$ cat config.mk
export PLATFORM = ihp-sg13g2
export DESIGN_NAME = regfile_wb_arbiter
export DESIGN_NICKNAME = d
export VERILOG_FILES = /design/src/rtl/regwb_pkg.sv /design/src/rtl/regfile_wb_arbiter_rr_arbiter.sv /design/src/rtl/regfile_wb_arbiter.sv
export SDC_FILE = /design/constraint.sdc
export NUM_CORES = 1
export LEC_CHECK = 0
export BUFFER_PORTS_ARGS = -buffer_cell sg13g2_buf_2
export CORE_MARGIN = 20
export CORE_UTILIZATION = 48
export CTS_BUF_LIST = sg13g2_buf_4 sg13g2_buf_8 sg13g2_buf_16
export DETAILED_ROUTE_END_ITERATION = 8
export HOLD_SLACK_MARGIN = 0.05
export PLACE_DENSITY = 0.95
export SYNTH_ARGS = -nofsm -noshare
export SYNTH_HDL_FRONTEND = slang
export SYNTH_HIERARCHICAL = 1
export SYNTH_SLANG_ARGS = --single-unit
$ cat constraint.sdc
create_clock -name clk -period 4 [get_ports clk]
set_input_delay 0.8 -clock clk [delete_from_list [all_inputs] [get_ports clk]]
set_output_delay 0.8 -clock clk [all_outputs]
set_load 0.05 [all_outputs]
$ cat src/rtl/regwb_pkg.sv
// Shared constants and types for the register-file writeback arbiter.
package regwb_pkg;

    localparam int         ADDR_W  = 5;
    localparam int         DATA_W  = 48;
    localparam logic [4:0] R0_ADDR = 5'd0;

    typedef enum logic [1:0] {RUN, DRAIN, HALTED} state_e;

endpackage

$ cat src/rtl/regfile_wb_arbiter_rr_arbiter.sv
// Combinational round-robin arbiter: the first set req bit at or after ptr
// (wrapping) wins; gnt is one-hot and gnt_idx is its index.
module rr_arbiter #(
    parameter int N     = 3,
    parameter int IDX_W = (N > 1) ? $clog2(N) : 1
) (
    input  logic [N-1:0]     req,
    input  logic [IDX_W-1:0] ptr,
    output logic [N-1:0]     gnt,
    output logic [IDX_W-1:0] gnt_idx
);

    always_comb begin
        logic             found;
        int               sum;
        logic [IDX_W-1:0] idx;
        gnt     = '0;
        gnt_idx = '0;
        found   = 1'b0;
        sum     = 0;
        idx     = '0;
        for (int i = 0; i < N; i++) begin
            sum = (int'(ptr) + i) % N;
            idx = IDX_W'(sum);
            if (!found && req[idx]) begin
                found    = 1'b1;
                gnt[idx] = 1'b1;
                gnt_idx  = idx;
            end
        end
    end

endmodule

$ cat src/rtl/regfile_wb_arbiter.sv
// Round-robin arbiter for the single register-file write port, with a
// drain/halt handshake. Per-requester stall counters: REGWB_PERF_CNT_EN.
module regfile_wb_arbiter
    import regwb_pkg::*;
#(
    parameter int NUM_REQ = 3,
    parameter int ADDR_W  = regwb_pkg::ADDR_W,
    parameter int DATA_W  = regwb_pkg::DATA_W,
    parameter int PERF_W  = 16
) (
    input  logic                      clk,
    input  logic                      reset_n,
    input  logic [NUM_REQ-1:0]        req_valid,
    input  logic [NUM_REQ*ADDR_W-1:0] req_addr,
    input  logic [NUM_REQ*DATA_W-1:0] req_data,
    output logic [NUM_REQ-1:0]        req_ready,
    input  logic                      drain_req,
    output logic                      drain_done,
    output logic                      wb_enable,
    output logic [ADDR_W-1:0]         wb_addr,
    output logic [DATA_W-1:0]         wb_data,
    output logic                      rel_enable,
    output logic [ADDR_W-1:0]         rel_addr,
    output logic [NUM_REQ*PERF_W-1:0] perf_stall_cnt
);

    localparam int IDX_W = (NUM_REQ > 1) ? $clog2(NUM_REQ) : 1;

    state_e             state_q, state_d;
    logic [IDX_W-1:0]   rr_ptr_q, rr_ptr_d;
    logic               wb_enable_q, wb_enable_d;
    logic [ADDR_W-1:0]  wb_addr_q, wb_addr_d;
    logic [DATA_W-1:0]  wb_data_q, wb_data_d;

    logic [NUM_REQ-1:0] gnt;
    logic [IDX_W-1:0]   gnt_idx;
    logic               granted;
    logic [ADDR_W-1:0]  sel_addr;
    logic [DATA_W-1:0]  sel_data;

    rr_arbiter #(.N(NUM_REQ), .IDX_W(IDX_W)) u_arb (
        .req     (req_valid),
        .ptr     (rr_ptr_q),
        .gnt     (gnt),
        .gnt_idx (gnt_idx)
    );

    // Grants only in RUN, and never in the cycle drain_req is first seen.
    always_comb begin
        req_ready = ((state_q == RUN) && !drain_req) ? gnt : '0;
        granted   = |req_ready;
        sel_addr  = req_addr[int'(gnt_idx)*ADDR_W +: ADDR_W];
        sel_data  = req_data[int'(gnt_idx)*DATA_W +: DATA_W];
    end

    always_comb begin
        state_d = state_q;
        case (state_q)
            RUN:     if (drain_req)    state_d = DRAIN;
            DRAIN:   if (!wb_enable_q) state_d = HALTED;
            HALTED:  if (!drain_req)   state_d = RUN;
            default:                   state_d = RUN;
        endcase
    end

    // R0 writes still consume a grant and update addr/data, but never
    // raise the write or release strobes.
    always_comb begin
        rr_ptr_d    = rr_ptr_q;
        wb_enable_d = 1'b0;
        wb_addr_d   = wb_addr_q;
        wb_data_d   = wb_data_q;
        if (granted) begin
            rr_ptr_d    = (gnt_idx == IDX_W'(NUM_REQ - 1)) ? '0 : gnt_idx + 1'b1;
            wb_enable_d = (sel_addr != ADDR_W'(R0_ADDR));
            wb_addr_d   = sel_addr;
            wb_data_d   = sel_data;
        end
    end

    always_ff @(posedge clk or negedge reset_n) begin
        if (!reset_n) begin
            state_q     <= RUN;
            rr_ptr_q    <= '0;
            wb_enable_q <= 1'b0;
            wb_addr_q   <= '0;
            wb_data_q   <= '0;
        end else begin
            state_q     <= state_d;
            rr_ptr_q    <= rr_ptr_d;
            wb_enable_q <= wb_enable_d;
            wb_addr_q   <= wb_addr_d;
            wb_data_q   <= wb_data_d;
        end
    end

    assign wb_enable  = wb_enable_q;
    assign wb_addr    = wb_addr_q;
    assign wb_data    = wb_data_q;
    assign rel_enable = wb_enable_q;
    assign rel_addr   = wb_addr_q;
    assign drain_done = (state_q == HALTED);

`ifdef REGWB_PERF_CNT_EN
    logic [NUM_REQ-1:0][PERF_W-1:0] perf_q, perf_d;

    always_comb begin
        perf_d = perf_q;
        for (int k = 0; k < NUM_REQ; k++) begin
            if (req_valid[k] && !req_ready[k] && (perf_q[k] != '1))
                perf_d[k] = perf_q[k] + 1'b1;
        end
    end

    always_ff @(posedge clk or negedge reset_n) begin
        if (!reset_n) perf_q <= '0;
        else          perf_q <= perf_d;
    end

    assign perf_stall_cnt = perf_q;
`else
    assign perf_stall_cnt = '0;
`endif

endmodule

==> results.yml <==
sta:
  setup-tns-final_ps: 0
  post-route-min-period_ps: 2450
  period_share: 0.613
  skew_ps: 5.52
  worstMarginPinSlew_ps: 323
  slew_headroom: 0.871
  finalSetupViolCount: 0
  setup_ws_ps: 1550
  finalHoldViolations: 0
  fmax_ghz: 0.408
  rsz0062_at_grt: "false"
  drv_fanout: 1
  maxSlewViolCount: 0
final_layout:
  multi_input_area_mm2: 0.00271
  nets: 809
  area_delta_synth_final_pct: 40.4
  final-seq-area_mm2: 0.00284
  layout-drive-gt1-share: 0.383
  final_cells: 648
  fillers: 584
  diodes: 0
logic_synthesis:
  synth_seq_cells: 58
  avgSynthCellArea_um2: 16.6
  yosys.area.top_type_share: 0.439
  synth_area_mm2: 0.00647
  syn_inst: 389
  synth_most_common_cell: "buf_1"
  yosys-top-cells-area: "dfrbpq_1, mux2_1, a22oi_1"
  synthFlopType: "dfrbpq_1"
  yosys_warnings: 4
  yosysTopAreaCell: "dfrbpq_1"
  yosys-top-cells-count: "buf_1, dfrbpq_1, nand2_1"
  synth.distinct_cells: 25
  ys_seq_area_frac: 0.439
cts:
  cts_setup_buffers: 0
  cts_tree: "done"
  clk_latency_ps: 450
  cts_buffers: 17
  postCtsHoldBufs: 0
  clkSinkCount: 58
  cts_buffer_depth: 2
  cts.clk_slew.worst_paths_ps: 30
  cts_root_buf: "buf_4"
  cts_resized: 0
  htreeDepth: 4
floorplan:
  rows: 30
  initial_core_util: 0.493
  coreArea_mm2: 0.0131
  die_area_mm2: 0.0244
  die_h_um: 156
  io_pins: 277
  n_tap_cell: 0
  die_w_um: 156
flow_run:
  max-cap-violations: 0
pwr:
  p_leak_nw: 338
  cellPowerDensity_mw_per_mm2: 367
  ir_drop_uv: 6110
global_routing:
  antenna_found_initial: 0
  grtUsageTotal: 0.108
  grt-ovfl-total: 0
  grt_max_degree: 17
  grt_pass1_wl_um: 28300
  grt_pass1_vias: 3713
drt:
  vias_per_cell: 5.64
  vias: 3657
  ant_nets: 0
  firstDrtPassIters: 4
  wl_per_cell_um: 30.9
  drtIter0Drc: 307
  drt-total-wl_um: 20000
  drcViolationCount: 0
setup_path:
  cp_max_fo: 8
  worstPathCellList: "buf_2 > nand3b_1 > nand2_1 > nor2_1 > buf_1 > and2_1 > buf_2"
  cp_common_cell: "buf_2"
  critPathRequiredTime_ps: 3200
  cp.arrival_ps: 1650
  end_kind: "primary output"
  timing.critical_path.slowest_cell_delay_ps: 230
  r2r_setup_slack_ps: 1980
  critPathLaunchType: "input pin"
  worstSetupPathType: "input pin to primary output"
  cp_slowest_cell: "buf_1"
place:
  placed_cells: 625
  io_buffers: 228
  gp_congestion: 0.635
  place_ws_ps: 1370
  dp_hpwl_um: 17000
worst_hold_path:
  hp-class: "flop to flop"
run_status:
  failed_checks: "fanout limit"
  status: "complete, but fails checks"
[cell usage in the layout (no fill, tap or decap), drive strengths merged]
| cell type | n |
|---|---|
| mux2 | 54 |
| buf | 292 |
| nor3 | 3 |
| a21o | 1 |
| and4 | 1 |
| a21oi | 3 |
| nand2b | 2 |
| nand3b | 1 |
| xor2 | 1 |
| a22oi | 53 |
| nor2 | 2 |
| o21ai | 56 |
| inv | 8 |
| nand2 | 57 |
| nor2b | 4 |
| tielo | 48 |
| and2 | 4 |
| dfrbpq | 58 |
[routing by layer]
metal | vias to the layer above | track usage | wire length [µm]
Metal3 | 128 | 0.166 | 8850
Metal2 | 1690 | 0.275 | 10300
Metal5 | - | 0 | 0
Metal4 | 0 | 0.00267 | 831
Metal1 | 1839 | - | -
[metrics by stage]
| step | hold slack (ps) | total power (W) | instance area [µm²] | util |
|---|---|---|---|---|
| 2_1_floorplan | 274 | 0.00219 | 6810 | - |
| 3_3_place_gp | 272 | 0.00245 | 8320 | 0.634 |
| 3_5_place_dp | 277 | 0.00250 | 8320 | 0.634 |
| 4_1_cts | 287 | 0.00334 | 9090 | 0.693 |
| 5_1_grt | 300 | 0.00347 | 9090 | 0.693 |
| 6_report | 283 | 0.00334 | 9090 | 0.693 |
[worst paths after layout]
kind                              start      endpoint  depth (start not counted)
max                        req_valid[2]  req_ready[1]                          7
min                         wb_data[26]   wb_data[26]                          2
max reg2reg                 rr_ptr_q[0]    wb_data[4]                         10
min reg2reg                 wb_data[26]   wb_data[26]                          2
max in group asynchronous       reset_n   rel_addr[0]                          4
min in group asynchronous       reset_n   wb_data[26]                          1
[cell families after synthesis]
family                 synth area share
buffers and inverters             0.142
AO/OA/AOI/OAI                     0.174
other                           0.00112
AND/OR/NAND/NOR                  0.0906
XOR/XNOR                        0.00224
flip-flops                        0.439
multiplexers                      0.151
[cell type report]
| type | count | share of cell area |
|---|---|---|
| tie cells | 48 | 0.0383 |
| clock buffers | 17 | 0.0814 |
| clock inverters | 6 | 0.00359 |
| multi-input cells | 242 | 0.298 |
| inverters | 2 | 0.00140 |
| repair buffers | 275 | 0.265 |
| flip-flops and latches | 58 | 0.313 |
[where the power goes]
part | internal [W] | switching (W)
Combinational | 0.000394 | 0.000872
Clock | 0.000614 | 0.000218
Sequential | 0.00114 | 0.0000999
Total | 0.00215 | 0.00119
[flip-flops by register name, indices dropped and copies added (netlist names)]
signal / cells
state_q: 2
wb_data: 48
rel_addr: 5
rr_ptr_q: 2
rel_enable: 1
[worst max-delay path, delay by kind of cell]
kind	cells	cell delay (ps)
AND/OR/NAND/NOR	4	400
buffers and inverters	3	450
(Power assumes the default switching activity.)
